### config.mk
export PLATFORM = asap7
export DESIGN_NAME = framebuf_loader
export DESIGN_NICKNAME = d
export VERILOG_FILES = /design/src/rtl/framebuf_loader.sv
export SDC_FILE = /design/constraint.sdc
export NUM_CORES = 1
export LEC_CHECK = 0
export BUFFER_PORTS_ARGS = -buffer_cell BUFx4_ASAP7_75t_R
export CORE_MARGIN = 2
export CORE_UTILIZATION = 53
export CORNER = BC
export CTS_CLUSTER_DIAMETER = 10
export CTS_CLUSTER_SIZE = 40
export DETAILED_ROUTE_END_ITERATION = 10
export GPL_TIMING_DRIVEN = 0
export PLACE_DENSITY = 0.91
export SLEW_MARGIN = 0
export SYNTH_ARGS = -nofsm -noshare
export SYNTH_HDL_FRONTEND = slang
export SYNTH_SLANG_ARGS = --single-unit
### constraint.sdc
# times in ps, capacitances in fF
create_clock -name clk_in -period 205 [get_ports clk_in]
set_clock_uncertainty 15 [all_clocks]
set_input_delay 20.5 -clock clk_in [delete_from_list [all_inputs] [get_ports clk_in]]
set_output_delay 20.5 -clock clk_in [all_outputs]
set_load 3 [all_outputs]
### src/rtl/framebuf_loader.sv
// framebuf_loader
//   Accepts a raster-order RGB pixel stream and writes it into the back bank
//   of a double-buffered frame RAM. Each RAM word packs two pixels: the upper
//   half feeds the top panel half (rgb1), the lower half feeds the bottom
//   panel half (rgb2). The bank seen by the scanner only flips on a scanner
//   frame_end pulse after a complete frame has been written.
//
// Ports:
//   clk_in       system clock
//   rst          asynchronous reset, active low
//   s_valid      pixel stream valid
//   s_ready      loader can accept a pixel (low while waiting for a swap)
//   s_sof        start of frame, marks pixel index 0
//   s_pixel      {R,G,B}, R in the MSBs
//   frame_end    scanner pulse at the end of a refresh pass
//   wr_en        RAM write strobe (one cycle per written pixel)
//   wr_addr      {bank, word}
//   wr_data      pixel replicated into both halves
//   wr_be        half enables: [1] upper 24 bits, [0] lower 24 bits
//   disp_bank    bank the scanner reads
//   err          one-cycle pulse when sof arrives in the middle of a frame
//   frame_count  completed and swapped frames, wraps at 255
module framebuf_loader #(
    parameter int pixel_depth  = 8,
    parameter int panel_width  = 64,
    parameter int panel_height = 32,
    parameter int addr_width   = 10,
    parameter int data_width   = 6 * pixel_depth
) (
    input  logic                     clk_in,
    input  logic                     rst,
    input  logic                     s_valid,
    output logic                     s_ready,
    input  logic                     s_sof,
    input  logic [3*pixel_depth-1:0] s_pixel,
    input  logic                     frame_end,
    output logic                     wr_en,
    output logic [addr_width:0]      wr_addr,
    output logic [data_width-1:0]    wr_data,
    output logic [1:0]               wr_be,
    output logic                     disp_bank,
    output logic                     err,
    output logic [7:0]               frame_count
);

    localparam int col_w = $clog2(panel_width);
    localparam int row_w = $clog2(panel_height);

    localparam logic [col_w-1:0] col_last = col_w'(panel_width - 1);
    localparam logic [row_w-1:0] row_last = row_w'(panel_height - 1);
    localparam logic [row_w-1:0] row_half = row_w'(panel_height / 2);

    typedef enum logic [1:0] {
        IDLE,
        WRITE,
        WAIT_SWAP
    } state_t;

    state_t           state, state_n;
    logic [col_w-1:0] col, col_n;
    logic [row_w-1:0] row, row_n;
    logic             disp_bank_n;
    logic [7:0]       frame_count_n;

    logic             xfer;
    logic             wr_c;
    logic             err_c;
    logic [col_w-1:0] wcol;
    logic [row_w-1:0] wrow;
    logic [row_w-1:0] wrow_lo;
    logic             half;
    logic [addr_width-1:0] word;

    assign s_ready = (state != WAIT_SWAP);
    assign xfer    = s_valid && s_ready;

    // Next state, counters and the (row, col) the current transfer writes.
    always_comb begin
        state_n       = state;
        col_n         = col;
        row_n         = row;
        disp_bank_n   = disp_bank;
        frame_count_n = frame_count;
        wr_c          = 1'b0;
        err_c         = 1'b0;
        wcol          = col;
        wrow          = row;

        case (state)
            IDLE: begin
                // Pixels without sof are accepted and discarded here.
                if (xfer && s_sof) begin
                    wr_c    = 1'b1;
                    wcol    = '0;
                    wrow    = '0;
                    col_n   = col_w'(1);
                    row_n   = '0;
                    state_n = WRITE;
                end
            end
            WRITE: begin
                if (xfer) begin
                    wr_c = 1'b1;
                    if (s_sof) begin
                        // Unexpected sof: restart the frame in the same bank.
                        err_c = 1'b1;
                        wcol  = '0;
                        wrow  = '0;
                        col_n = col_w'(1);
                        row_n = '0;
                    end else if (col == col_last) begin
                        col_n = '0;
                        if (row == row_last) begin
                            row_n   = '0;
                            state_n = WAIT_SWAP;
                        end else begin
                            row_n = row + row_w'(1);
                        end
                    end else begin
                        col_n = col + col_w'(1);
                    end
                end
            end
            WAIT_SWAP: begin
                if (frame_end) begin
                    disp_bank_n   = ~disp_bank;
                    frame_count_n = frame_count + 8'd1;
                    state_n       = IDLE;
                end
            end
            default: state_n = IDLE;
        endcase
    end

    // Fold the bottom panel half onto the same word range as the top half.
    always_comb begin
        half    = (wrow >= row_half);
        wrow_lo = half ? (wrow - row_half) : wrow;
        word    = addr_width'(wrow_lo) * addr_width'(panel_width) + addr_width'(wcol);
    end

    always_ff @(posedge clk_in or negedge rst) begin
        if (!rst) begin
            state       <= IDLE;
            col         <= '0;
            row         <= '0;
            disp_bank   <= 1'b0;
            frame_count <= '0;
            wr_en       <= 1'b0;
            wr_addr     <= '0;
            wr_data     <= '0;
            wr_be       <= '0;
            err         <= 1'b0;
        end else begin
            state       <= state_n;
            col         <= col_n;
            row         <= row_n;
            disp_bank   <= disp_bank_n;
            frame_count <= frame_count_n;
            wr_en       <= wr_c;
            err         <= err_c;
            if (wr_c) begin
                wr_addr <= {~disp_bank, word};
                wr_data <= {s_pixel, s_pixel};
                wr_be   <= half ? 2'b01 : 2'b10;
            end
        end
    end

endmodule

# After elaboration in Yosys (flattened, before gate mapping)
# Cells that the tools add are included.
# word_totals
inputBits,29
out_inout_bits,73
register_bits,85
# op_classes
eq_ne,12
order_cmp,1
reduce_logical,8
mux,33
addsub,5
n_bitwise,1
# ops
cell,count
$mux 6,7
$mux 5,7
$pmux 6 s2,2
$pmux 5 s2,2
$mux 2,7
$ne 2x2->1 const B,7
$add 10x6->10,1
$add 8x1->8 const B,1
$add 6x1->6 const B,1
$eq 6x6->1 const B,1
$pmux 2 s3,1
$reduce_and 3->1,2
$reduce_and 6->1,1
$add 5x1->5 const B,1
$eq 5x5->1 const B,1
$ge 5x5->1 const B,1
$mux 1,5
$mux 4,1
$sub 4x1->4 const B,1
$ne 3x3->1 const B,1
$eq 2x1->1 const B,1
$eq 2x2->1 const B,1
$logic_and 1x1->1,2
$logic_not 2->1,1
4 further kinds,4

# Depth between registers and ports, before layout
# Gate-level depths: netlist of run 1.
# depth
depth_word,8
mapped_depth,8
mapped_depth_nobuf,5

# Worst setup path before layout of run 1
# Ideal clock, no wire load.
# synth_timing
kind,reg-to-reg
startpoint,reg state[1]
endpoint,reg wr_addr[10]
setup_ps,14.7
t_arrival_ps,159.2
setup_slack_ps,16.2
t_required_ps,175.3
synth_period_minus_slack_ps,188.8
path_stages_with_launch,8
path_cell_list,DFFASRHQNx1 > NAND2x1 > AO21x2 > INVx1 > BUFx3 > BUFx6f > NAND2x1 > OA21x2
# synth_between
elab_chain_len,5
elab_cells_between_ends,8
classes_between,eq/ne (2); mux (3); reduce/logical (3)
# synth_lines
item,line,rtl
from (decl),59,"state_t state, state_n;"
from (signal assigned),155,state <= state_n;
$ne 2x2->1,74,assign s_ready = (state != WAIT_SWAP);
$logic_and 1x1->1,75,assign xfer = s_valid && s_ready;
$logic_and 1x1->1,92,if (xfer && s_sof) begin
$mux 1,92,
$pmux 1 s2 (*),89,case (state)
net wr_c,66,logic wr_c;
to (signal assigned),163,"wr_addr <= {~disp_bank, word};"
to (decl),38,"output logic [addr_width:0] wr_addr,"
# Mark *: on every way through the listed nets, which the timed path passes. The rest lies on a longest branch.
# A chain may end at the register's enable or synchronous reset.

# Worst setup path after layout of run 1
# Ends and elaborated chain as after synthesis.

==> summary.md, run 1 <==
The run finished with clean final reports. Measured along the y axis, the die boundary spans 13.1 µm. The run gives 9 as the number of buffers inserted during clock tree synthesis.

Relative to the synthesized area, the layout overhead comes to 47.2%. The tools report the final max-slew violation count as 0. The destination of the worst hold path is state[1]$_DFFE_PN0P_. The most used flip-flop cell after synthesis is DFFASRHQNx1.

In this run the worst path has a maximum fanout of 10. The first-pass GRT wire length was 1900 µm. The tools report the number of nets with antenna violations after detailed routing as 0.

The sequential cells in the finished layout cover a total of 23.1 µm². In the synthesized netlist, the cells that appear most often are INVx1 (62), DFFASRHQNx1 (61), AO21x1 (32), BUFx2 (32), AND2x2 (27). The tools report the number of placed I/O pins as 102. Class of the most critical setup path: reg -> reg.

For the H-tree depth, the log shows 3. Clock edge transition at the registers on the reported setup and hold paths: 24 ps. The share of total power dissipated in combinational logic is 34.8%. Yosys instantiated no cell more often than INVx1. Once the floorplan was initialized, standard cells occupied 56.3% of the core. The flip-flop and latch count after synthesis works out to 61.

The number of failing hold endpoints at the final stage is 0. The post-synthesis average cell area was 0.142 µm²; the worst-case register-to-register setup slack was 6 ps. The maximum clock frequency was 5.01 GHz. The tools report the cell row count as 32. The share of total power dissipated in the clock network is 27.0%. STA classifies the critical path startpoint as a register. Setup violations remaining at the end of the flow were counted as 0.

Subtracting the final worst setup slack from the clock period gives 199 ps. The number of nets in the final layout was 569. The cell sitting at the root of the clock tree is a BUFx2. Summing the areas of all compound-gate instances in the mapped netlist gives 16.0% of the synthesized area.

The number of distinct library cells after synthesis was 28; the number of iterations in the first detailed-routing pass was 4. In this run, the number of DRC markers left after iteration 0 of detailed routing was 108. Excluding fillers, the count of instances in the completed layout stands at 609. Across the VDD grid, the largest voltage drop is 4.64 mV.

Dividing the detail-routed via count by the number of cells gives 6.15. The die is 13.1 µm wide. The number of warning messages in the yosys log was 1; the wire length per cell was 2.04 µm.

The run gives 3548 as the number of global-route vias before repair. In this run the static leakage power is 32.7 nW. Wires add up to 1240 µm. The tools report the total core area as 77.4 µm².

The design draws 1.08 mW. The combinational family with the most area after synthesis is compound AO/OA/AOI/OAI gates. Across the run, the number of max-cap violations was 0.

The routed design uses 170 µm of M4 wire. The worst hold path belongs to the class in -> reg. Detailed routing placed a total of 595 µm of wire on M3. The number of instances in the synthesized netlist came out at 308. Endpoint of the worst-slack reg-to-reg timing path: wr_addr[10]$_DFFE_PN0P_. The simple-gate share of the synthesized area is 14.9%. The die covers 171 µm². For this run, the total global-route usage over all layers was measured as 8.85%.

After global routing the overflow that remains totals 0. The area fraction of the dominant cell type after synthesis came out at 53.0%. The design internal power came out at 0.692 mW. In the final layout, the multi-input gates occupy 14.6 µm². The count of port buffers added during placement was 100; the post-synthesis sequential area ratio was 53.0%. The number of cells on the worst hold path came out at 5. The power density over the cells is 16800 nW/µm². For the antenna diode instance count, the log shows 0. In the final timing run, aggregate negative setup slack is 0 ps. Setup repair after global routing left no endpoint under its margin.

The share of the cycle needed by the critical path after routing is 97.3%. In the routed design, unresolved DRC markers number 0. The filler cells instantiated in the layout total 299. The tools report the timing startpoint of the critical path as state[1]$_DFFE_PN0P_. Routability-driven placement finished with a final weighted congestion of 0.547.

STA classifies the critical path endpoint as a register. The final setup slack of the worst path is 5.51 ps, and the end-of-flow core utilization is 82.8%. Data on the critical path arrives at its endpoint at 217 ps. For this block, the via count after detailed routing is 3746. TritonCTS built the clock tree. After Yosys synthesis, full adders, half adders and majority gates account for 0% of the synthesized area. The half-perimeter wire length of the detailed placement result is 818 µm, and the switching power of the nets is 0.387 mW.

Ranked by total cell area, the synthesized netlist is headed by DFFASRHQNx1 (53%), AO21x1 (6.4%), INVx1 (6.2%). In this run switching power makes up 35.8% of total power. Startpoint of the tightest hold check path: frame_end. Once placement completed, the tool counted placed cells totaling 532. The clock net in this run drives a total of 61 sinks. The run gives 47 ps as the clock network latency to the later pin of the worst-skew pair. In this run the tightest slew margin relative to its limit is 24.2%.

The startpoint identified for the worst register-to-register timing path is state[1]$_DFFE_PN0P_. The synthesized cell area was 43.6 µm². The number of buffers between clock root and the deepest sink came out at 2. Entering global routing, the biggest net connects 62 pins.

Measured in cells, the most critical reg-to-reg path has a length of 7. The post-synthesis xor/xnor area fraction is 2.64%. Of all flip-flops after synthesis, the portion carrying an async set or reset was 100%. For the pin with the worst max-slew slack, the measured transition is 243 ps. The sum of routed wire segments on M2 is 421 µm. For the placement-stage worst setup slack, the log shows 1.27 ps. The layout cell share with drive strength beyond 1 works out to 49.2%. The biggest area contributor in the post-synthesis netlist is DFFASRHQNx1.

The logs give 223 ps for the critical path data required time and 38.3% for the sequential share of power.
-- metal layers --
metal | vias up | global-route usage, % | part of all wire, %
M7 | - | 0 | 0
M3 | 328 | 17.5 | 48
M2 | 2016 | 19.0 | 34
M6 | 0 | 0 | 0
M4 | 49 | 3.98 | 14
M5 | 2 | 2.81 | 4.2
M1 | 1351 | - | -
-- power groups by stage --
stage	registers [mW]	logic, mW	clock network [mW]
floorplan	0.418	0.205	0
global placement	0.421	0.334	0
detailed placement	0.422	0.339	0
CTS	0.412	0.364	0.289
global route	0.415	0.390	0.307
finish	0.413	0.375	0.291
-- cell families (layout without fill, tap and decap cells) --
family | after synthesis | in the layout
DFF | 61 | 61
xor gates and xnor gates | 7 | 7
buffers and inverters | 101 | 278
and+or+nand+nor | 70 | 70
other | 1 | 61
AOI/OAI and AO/OA | 68 | 68
-- through the flow --
step                area (µm²)  hold slack, ps
global placement          58.3            18.5
global route              64.2            1.45
detailed placement        58.3            19.3
floorplan                 46.2           -11.4
CTS                       63.9           0.131
finish                    64.2            3.92
-- flip-flops by register name, indices dropped and copies added (netlist names) --
| signal | count |
|---|---|
| frame_count | 8 |
| col | 6 |
| disp_bank | 1 |
| wr_addr | 11 |
| wr_data | 24 |
| row | 5 |
| state | 2 |
| wr_be | 2 |
| wr_en | 1 |
| err | 1 |
-- layout make-up --
type                       count  share of cell area, %
timing repair buffer         161                   22.9
buffer                        37                   4.59
multi-input combinational    145                   22.8
sequential                    61                   36.0
tie                           61                   4.16
tap                           64                   2.91
clock buffer                  11                   1.50
clock inverter                 5                  0.636
inverter                      64                   4.48
-- worst max-delay path, stage by stage (launching register included) --
cell and delay [ps]:
DFFASRHQNx1 52, NAND2x1 19, AO21x2 19, INVx1 10, BUFx3 21, BUFx6f 20
NAND2x1 9, OA21x2 16
-- how the worst max path moves through the flow --
stage	to	slack, ps	depth (start not counted)
floorplan	wr_addr[10]$_DFFE_PN0P_	16	7
global placement	wr_addr[10]$_DFFE_PN0P_	4	7
detailed placement	wr_addr[10]$_DFFE_PN0P_	1	7
CTS	row[2]$_DFFE_PN0P_	4	4
global route	wr_addr[10]$_DFFE_PN0P_	2	7
finish	wr_addr[10]$_DFFE_PN0P_	6	7
-- layout by cell type (no fill, tap or decap), drive strengths merged, types with 2 or more instances in the layout --
master     netlist  routed
OAI22            2       2
NOR2             3       3
OA211            7       7
NAND2            6       6
OR2              3       3
AO21            33      33
OA21             9       9
INV             64      69
DFFASRHQN       61      61
OR5              3       3
OR4              8       8
AND2            27      27
OAI21           14      14
TIEHI            1      61
AND3             7       7
XNOR2            7       7
AO32             2       2
OR3             12      12
BUF             37     209
-- what timing repair did --
action                     4_1_cts  5_1_grt
hold buffers                    57        1
setup endpoints to repair        1        1
resized for setup                0        0
hold endpoints to repair       104        1
setup buffers                    1        2
Note: power is estimated with default switching activity, not from simulation.
==> inputs of run 2 (changes only) <==
- BUFFER_PORTS_ARGS: -buffer_cell BUFx4_ASAP7_75t_R -> -buffer_cell BUFx2_ASAP7_75t_R
==> summary.md, run 2 (synthesis results as in run 1) <==
For the number of global-route vias before repair, the log shows 3387 (was 3548). The share of the cycle needed by the critical path after routing was 98.2% (was 97.3%); the buffer and inverter count on the worst path was 0 (was 3). The number of nets in the final layout came out at 567 (was 569). The number of max-cap violations was 0 (unchanged); the number of nets with antenna violations after detailed routing was 0 (unchanged). The logs give 4 (was 0) for the number of failing hold endpoints at the final stage and 0 (unchanged) for the number of cells upsized or downsized after cts. The average vias per placed instance was 6.08 (was 6.15). For the total die area, the log shows 171 µm² (unchanged). The logs give 767 µm (was 818 µm) for the half-perimeter wire length of the detailed placement result and 32 (unchanged) for the cell row count. The starting density of the core was 56.3% (unchanged); the die height was 13.1 µm (unchanged). For the data arrival time at the worst-slack endpoint, the log shows 217 ps (about the same). The relative max-transition margin was 37.6% (was 24.2%).

The tools report the initial DRC count as 168 (was 108). Top cell family by delay on the critical path: simple AND/OR/NAND/NOR gates (was flip-flops). The first-pass GRT wire length is 1750 µm (was 1900 µm).

Top library cells by usage in the layout, fill and taps aside: BUFx2 (201), INVx1 (62), DFFASRHQNx1 (61), TIEHIx1 (61), AO21x1 (32) (was BUFx2 (100), BUFx4 (100), INVx1 (62), DFFASRHQNx1 (61), TIEHIx1 (61)). The power density over the cells was 17400 nW/µm² (was 16800 nW/µm²). Register containing the most flip-flops in the final layout: wr_data (unchanged). The top fanout value on the critical path works out to 6 (was 10).

For the flip-flop and latch area, the log shows 23.1 µm² (unchanged). Sort of element at the start of the critical path: a register (unchanged). The tools report the detailed-route DRC error count as 0 (unchanged). The overall die width came out at 13.1 µm (unchanged). The H-tree depth came out at 3 (unchanged). The cell repeated most along the worst path was OR5x1 (was NAND2x1). The largest incremental delay on the critical path was 61 ps (was 52 ps); the count of port buffers added during placement was 100 (unchanged).

The antenna diode instance count was 0 (unchanged); the minimum period implied by the final worst setup slack was 201 ps (was 199 ps). The relative area change from synthesis to final layout is 40.6% (was 47.2%), and the critical path data required time is 221 ps (was 223 ps). For the number of buffers between clock root and the deepest sink, the log shows 2 (unchanged). The class of the most critical hold timing path is in -> async (was in -> reg). The worst hold slack across all endpoints came out at -3.79 ps (was 3.92 ps). The wire length after detailed routing is 1130 µm (was 1240 µm), and the slew of the pin with the lowest slew margin is 200 ps (was 243 ps).

The number of iterations in the first detailed-routing pass came out at 4 (unchanged). TritonCTS built the clock tree. For the layout filler cell count, the log shows 331 (was 299). Critical path endpoint category: a register (unchanged). Leaving out fill and tap cells, the most frequent cell in the layout is BUFx2.

The logs give 29.6 nW (was 32.7 nW) for the static leakage and 5.03 mV (was 4.64 mV) for the maximum resistive drop on vdd. The total vias in the final route is 3688 (was 3746), and the clock edge transition at the registers on the reported setup and hold paths is 24 ps (about the same). The number of buffers inserted during clock tree synthesis came out at 9 (unchanged). The layout cell share with drive strength beyond 1 came out at 49.0% (was 49.2%). Setup repair after global routing left no endpoint under its margin.

The logs give 102 (unchanged) for the number of placed I/O pins and 79.1% (was 82.8%) for the end-of-flow core utilization. The total core area was 77.4 µm² (unchanged). For the remaining global-route overflow, the log shows 0 (unchanged).

The multi-input gate area in the final layout is 14.6 µm² (unchanged), and the overall track demand over capacity in global routing is 7.98% (was 8.85%). For the maximum number of pins on one net before global-route repair, the log shows 62 (unchanged). The total design power was 1.07 mW (was 1.08 mW). The run finished, with violations left. The maximum clock frequency was 4.97 GHz (was 5.01 GHz). The logs give 0 (unchanged) for the final-report setup violation count and 0.545 (was 0.547) for the placer's final routability congestion estimate.

Flip-flop count of the largest register after layout: 24 (unchanged). The count of clock tree sinks was 61 (unchanged); the wire length per cell was 1.86 µm (was 2.04 µm). The logs give 45 ps (was 47 ps) for the clock network latency to the later pin of the worst-skew pair and 0 ps (unchanged) for the setup TNS. For the final max-slew violation count, the log shows 0 (unchanged). The class of the most critical setup path was reg -> reg (unchanged). The run gives 524 µm (was 595 µm) as the M3 wirelength from detailed routing. Largest registers: wr_data: 24 flops, wr_addr: 11 flops, frame_count: 8 flops (unchanged). The root buffer cell is BUFx2 (unchanged). Routed length on M4: 162 µm (was 170 µm).

Slowest library cell on the worst path: DFFASRHQNx1 (unchanged). Sum of routed wire segments on M2: 399 µm (was 421 µm). Critical-path cell list: OR5x1 > OR2x6 > OR5x1 > OAI21x1 (was NAND2x1 > AO21x2 > INVx1 > BUFx3 > BUFx6f > NAND2x1 > OA21x2).

The checks that failed: hold timing.
-- run 2: cell count changes in the layout (fill, tap and decap cells not counted), sizes merged --
cell and change:
INV -3, BUF +1
-- run 2: area by class of cell --
class                   instances  share of cell area [%]
multi-input cells             145                    23.8
repair buffers                159                    18.9
clock buffers                  14                    2.35
clock inverters                 2                   0.262
well taps                      64                    3.04
flip-flops and latches         61                    37.7
inverters                      64                    4.69
plain buffers                  37                    4.80
tie cells                      61                    4.35
-- run 2: routing by layer --
metal / vias to the layer above / share of wire [%] / track usage [%]
M1: 1348 / - / -
M2: 1968 / 35 / 17.9
M3: 327 / 47 / 15.6
M4: 45 / 14 / 3.32
M5: 0 / 3.5 / 2.21
M6: 0 / 0 / 0
M7: - / 0 / 0
-- run 2: worst paths after layout --
| kind | from | end | slack, ps | cells after the start |
|---|---|---|---|---|
| setup / recovery | col[1]$_DFFE_PN0P_ | row[2]$_DFFE_PN0P_ | 4 | 4 |
| hold / removal | rst | wr_data[39]$_DFFE_PN0P_ | -4 | 1 |
| setup reg to reg | col[1]$_DFFE_PN0P_ | row[2]$_DFFE_PN0P_ | 4 | 4 |
| hold reg to reg | wr_addr[1]$_DFFE_PN0P_ | wr_addr[1]$_DFFE_PN0P_ | 23 | 1 |
| max in group asynchronous | rst | wr_be[1]$_DFFE_PN0P_ | 138 | 1 |
| min in group clk_in | s_valid | col[2]$_DFFE_PN0P_ | 6 | 4 |
-- run 2: metrics by stage --
| step | cells | setup slack (ps) | instance area (µm²) |
|---|---|---|---|
| 4_1_cts | 607 | 5.50 | 61.3 |
| 5_1_grt | 607 | 0.727 | 61.3 |
| 2_1_floorplan | 368 | 16.2 | 46.2 |
| 6_report | 607 | 3.69 | 61.3 |
| 3_5_place_dp | 532 | 3.43 | 55.4 |
| 3_3_place_gp | 532 | 4.33 | 55.4 |
-- run 2: repair_timing --
action,CTS,global route
hold endpoints to repair,43,0
setup endpoints to repair,1,0
hold buffers,58,0
setup buffers,1,0
-- run 2: report_power, final --
part           internal, mW  total [mW]  switching [mW]  leakage [nW]
sequential            0.382       0.413          0.0306          6.86
clock                 0.163       0.327           0.164          1.20
combinational         0.154       0.326           0.172          21.5
total                 0.699        1.07           0.367          29.6
==> inputs of run 3 (changes only) <==
==> constraint.sdc (replaced) <==
# times in ps, capacitances in fF
create_clock -name clk_in -period 205 [get_ports clk_in]
set_clock_uncertainty 15 [all_clocks]
set_input_delay 41 -clock clk_in [delete_from_list [all_inputs] [get_ports clk_in]]
set_output_delay 41 -clock clk_in [all_outputs]
set_load 3 [all_outputs]
==> summary.md, run 3 (synthesis results as in run 1) <==
The slowest library cell on the worst path was DFFASRHQNx1 (unchanged). The run gives 767 µm (unchanged) as the half-perimeter wire length of the detailed placement result. The startpoint of the tightest hold check path was s_pixel[22]. The tools report the wire length after detailed routing as 966 µm (was 1130 µm). The run gives 514 (was 567) as the number of nets in the final layout. The run gives 0 (unchanged) as the number of nets with antenna violations after detailed routing. The register containing the most flip-flops in the final layout was wr_data (unchanged). For the antenna diode instance count, the log shows 0 (unchanged).

The number of placed I/O pins is 102 (unchanged). Setup repair after global routing left no endpoint under its margin. Top library cells by usage in the layout, fill and taps aside: BUFx2 (148), INVx1 (61), DFFASRHQNx1 (61), TIEHIx1 (61), AO21x1 (32) (was BUFx2 (201), INVx1 (62), DFFASRHQNx1 (61), TIEHIx1 (61), AO21x1 (32)).

The number of failing hold endpoints at the final stage was 0 (was 4). Top fanout value on the critical path: 6 (unchanged). Class of the most critical setup path: reg -> reg (unchanged). The detailed-route DRC error count is 0 (unchanged). The relative max-transition margin is 40.2% (was 37.6%). Minimum period implied by the final worst setup slack: 201 ps (about the same).

The worst flop-to-flop path startpoint is col[1]$_DFFE_PN0P_ (unchanged). Final max-slew violation count: 0 (unchanged). Critical-path cell list: OR5x1 > OR2x6 > OR5x1 > OAI21x1 (unchanged). Average vias per placed instance: 5.91 (was 6.08). The critical path endpoint category is a register (unchanged). The total die area was 171 µm² (unchanged); the maximum resistive drop on vdd was 5.05 mV (was 5.03 mV).

Clock network latency to the later pin of the worst-skew pair: 45 ps (about the same). The timing startpoint of the critical path is col[1]$_DFFE_PN0P_ (unchanged). The tools report the M3 wirelength from detailed routing as 420 µm (was 524 µm). Sort of element at the start of the critical path: a register (unchanged).

The initial DRC count is 127 (was 168). The remaining global-route overflow is 0 (unchanged), and the number of global-route vias before repair is 2998 (was 3387). The tools report the total vias in the final route as 3276 (was 3688).

The worst hold slack across all endpoints came out at 2.72 ps (was -3.79 ps). The share of the cycle needed by the critical path after routing is 98.0% (was 98.2%). The data arrival time at the worst-slack endpoint came out at 217 ps (about the same). Top cell family by delay on the critical path: simple AND/OR/NAND/NOR gates (unchanged). The slew of the pin with the lowest slew margin is 191 ps (was 200 ps), and the sum of routed wire segments on M2 is 357 µm (was 399 µm).

The tools report the cell row count as 32 (unchanged). The count of non-filler cells in the finished layout was 554 (was 607). The tools report the end-of-flow core utilization as 74.2% (was 79.1%). The overall die width was 13.1 µm (unchanged); the buffer and inverter count on the worst path was 0 (unchanged). The clock edge transition at the registers on the reported setup and hold paths works out to 24 ps (about the same). For the first-pass GRT wire length, the log shows 1500 µm (was 1750 µm). Most common cell after layout, fill and taps aside: BUFx2 (unchanged).

The tools report the number of max-cap violations as 0 (unchanged). For the H-tree depth, the log shows 3 (unchanged). Largest registers: wr_data: 24 flops, wr_addr: 11 flops, frame_count: 8 flops (unchanged). The layout filler cell count came out at 420 (was 331). Maximum clock frequency: 4.98 GHz (was 4.97 GHz). Number of buffers inserted during clock tree synthesis: 9 (unchanged). The run gives 0 (unchanged) as the final-report setup violation count.

TritonCTS built the clock tree. Wire length per cell: 1.74 µm (was 1.86 µm). The tools report the placer's final routability congestion estimate as 0.545 (unchanged). The tools report the root buffer cell as BUFx2 (unchanged). The tools report the critical path data required time as 221 ps (about the same). The cell repeated most along the worst path was OR5x1 (unchanged).

The starting density of the core was 56.3% (unchanged); the number of buffers between clock root and the deepest sink was 2 (unchanged). The logs give 62 (unchanged) for the maximum number of pins on one net before global-route repair and 27.3 nW (was 29.6 nW) for the static leakage. The class of the most critical hold timing path is in -> reg (was in -> async). The run finished with clean final reports. The setup TNS came out at 0 ps (unchanged). The overall track demand over capacity in global routing came out at 6.82% (was 7.98%).

The count of clock tree sinks was 61 (unchanged). Top routing layer in use: M5 (unchanged). The relative area change from synthesis to final layout was 31.9% (was 40.6%). The layout cell share with drive strength beyond 1 works out to 43.9% (was 49.0%). The flip-flop count of the largest register after layout came out at 24 (unchanged). The power density over the cells was 18000 nW/µm² (was 17400 nW/µm²). The total core area is 77.4 µm² (unchanged), and the count of port buffers added during placement is 100 (unchanged). The tools report the routed length on M4 as 150 µm (was 162 µm).

The largest incremental delay on the critical path is 61 ps (about the same). The number of iterations in the first detailed-routing pass was 4 (unchanged). The die height is 13.1 µm (unchanged), and the instance count after placement with tap cells included is 532 (unchanged).
-- run 3: cell type report --
type	count	area (µm²)	share of cell area, %
tie	61	2.67	4.64
sequential	61	23.1	40.2
buffer	37	2.95	5.12
clock inverter	2	0.160	0.279
clock buffer	14	1.44	2.51
inverter	64	2.89	5.02
tap	64	1.87	3.25
timing repair buffer	106	7.74	13.5
multi-input combinational	145	14.7	25.5
-- run 3: path summary, 6_finish.rpt --
path	end	slack, ps	cells past startpoint
setup / recovery	row[2]$_DFFE_PN0P_	4	4
hold / removal	wr_data[46]$_DFFE_PN0P_	3	3
setup reg to reg	row[2]$_DFFE_PN0P_	4	4
hold reg to reg	wr_addr[1]$_DFFE_PN0P_	23	1
max in group asynchronous	frame_count[0]$_DFFE_PN0P_	120	1
min in group asynchronous	wr_data[41]$_DFFE_PN0P_	20	1
-- run 3: stage by stage --
| step | area, µm² | total power, mW | worst slack (ps) |
|---|---|---|---|
| 2_1_floorplan | 46.2 | 0.623 | 16.2 |
| 3_3_place_gp | 55.4 | 0.715 | 4.33 |
| 3_5_place_dp | 55.4 | 0.721 | 3.43 |
| 4_1_cts | 57.4 | 1.04 | 4.53 |
| 5_1_grt | 57.5 | 1.07 | 0.603 |
| 6_report | 57.5 | 1.04 | 4.08 |
-- run 3: worst register-to-register path: stages (launching register included) --
cell,delay (ps)
DFFASRHQNx1,61
OR5x1,44
OR2x6,24
OR5x1,36
OAI21x1,7
-- run 3: repair_timing --
action,in CTS,in global routing
cloned,0,0
endpoints found under the setup margin,2,1
setup buffers,1,0
hold buffers,4,1
hold endpoints to repair,5,1
resized for setup,1,1
-- run 3: power breakdown --
part | total (mW) | internal, mW | switching, mW
Clock | 0.326 | 0.163 | 0.163
Combinational | 0.299 | 0.137 | 0.162
Sequential | 0.412 | 0.382 | 0.0298
-- run 3: per-layer routing --
layer,vias up,track usage [%]
M7,-,0
M6,0,0
M5,0,2.23
M4,44,3.39
M3,255,12.5
M2,1735,15.5
M1,1242,-
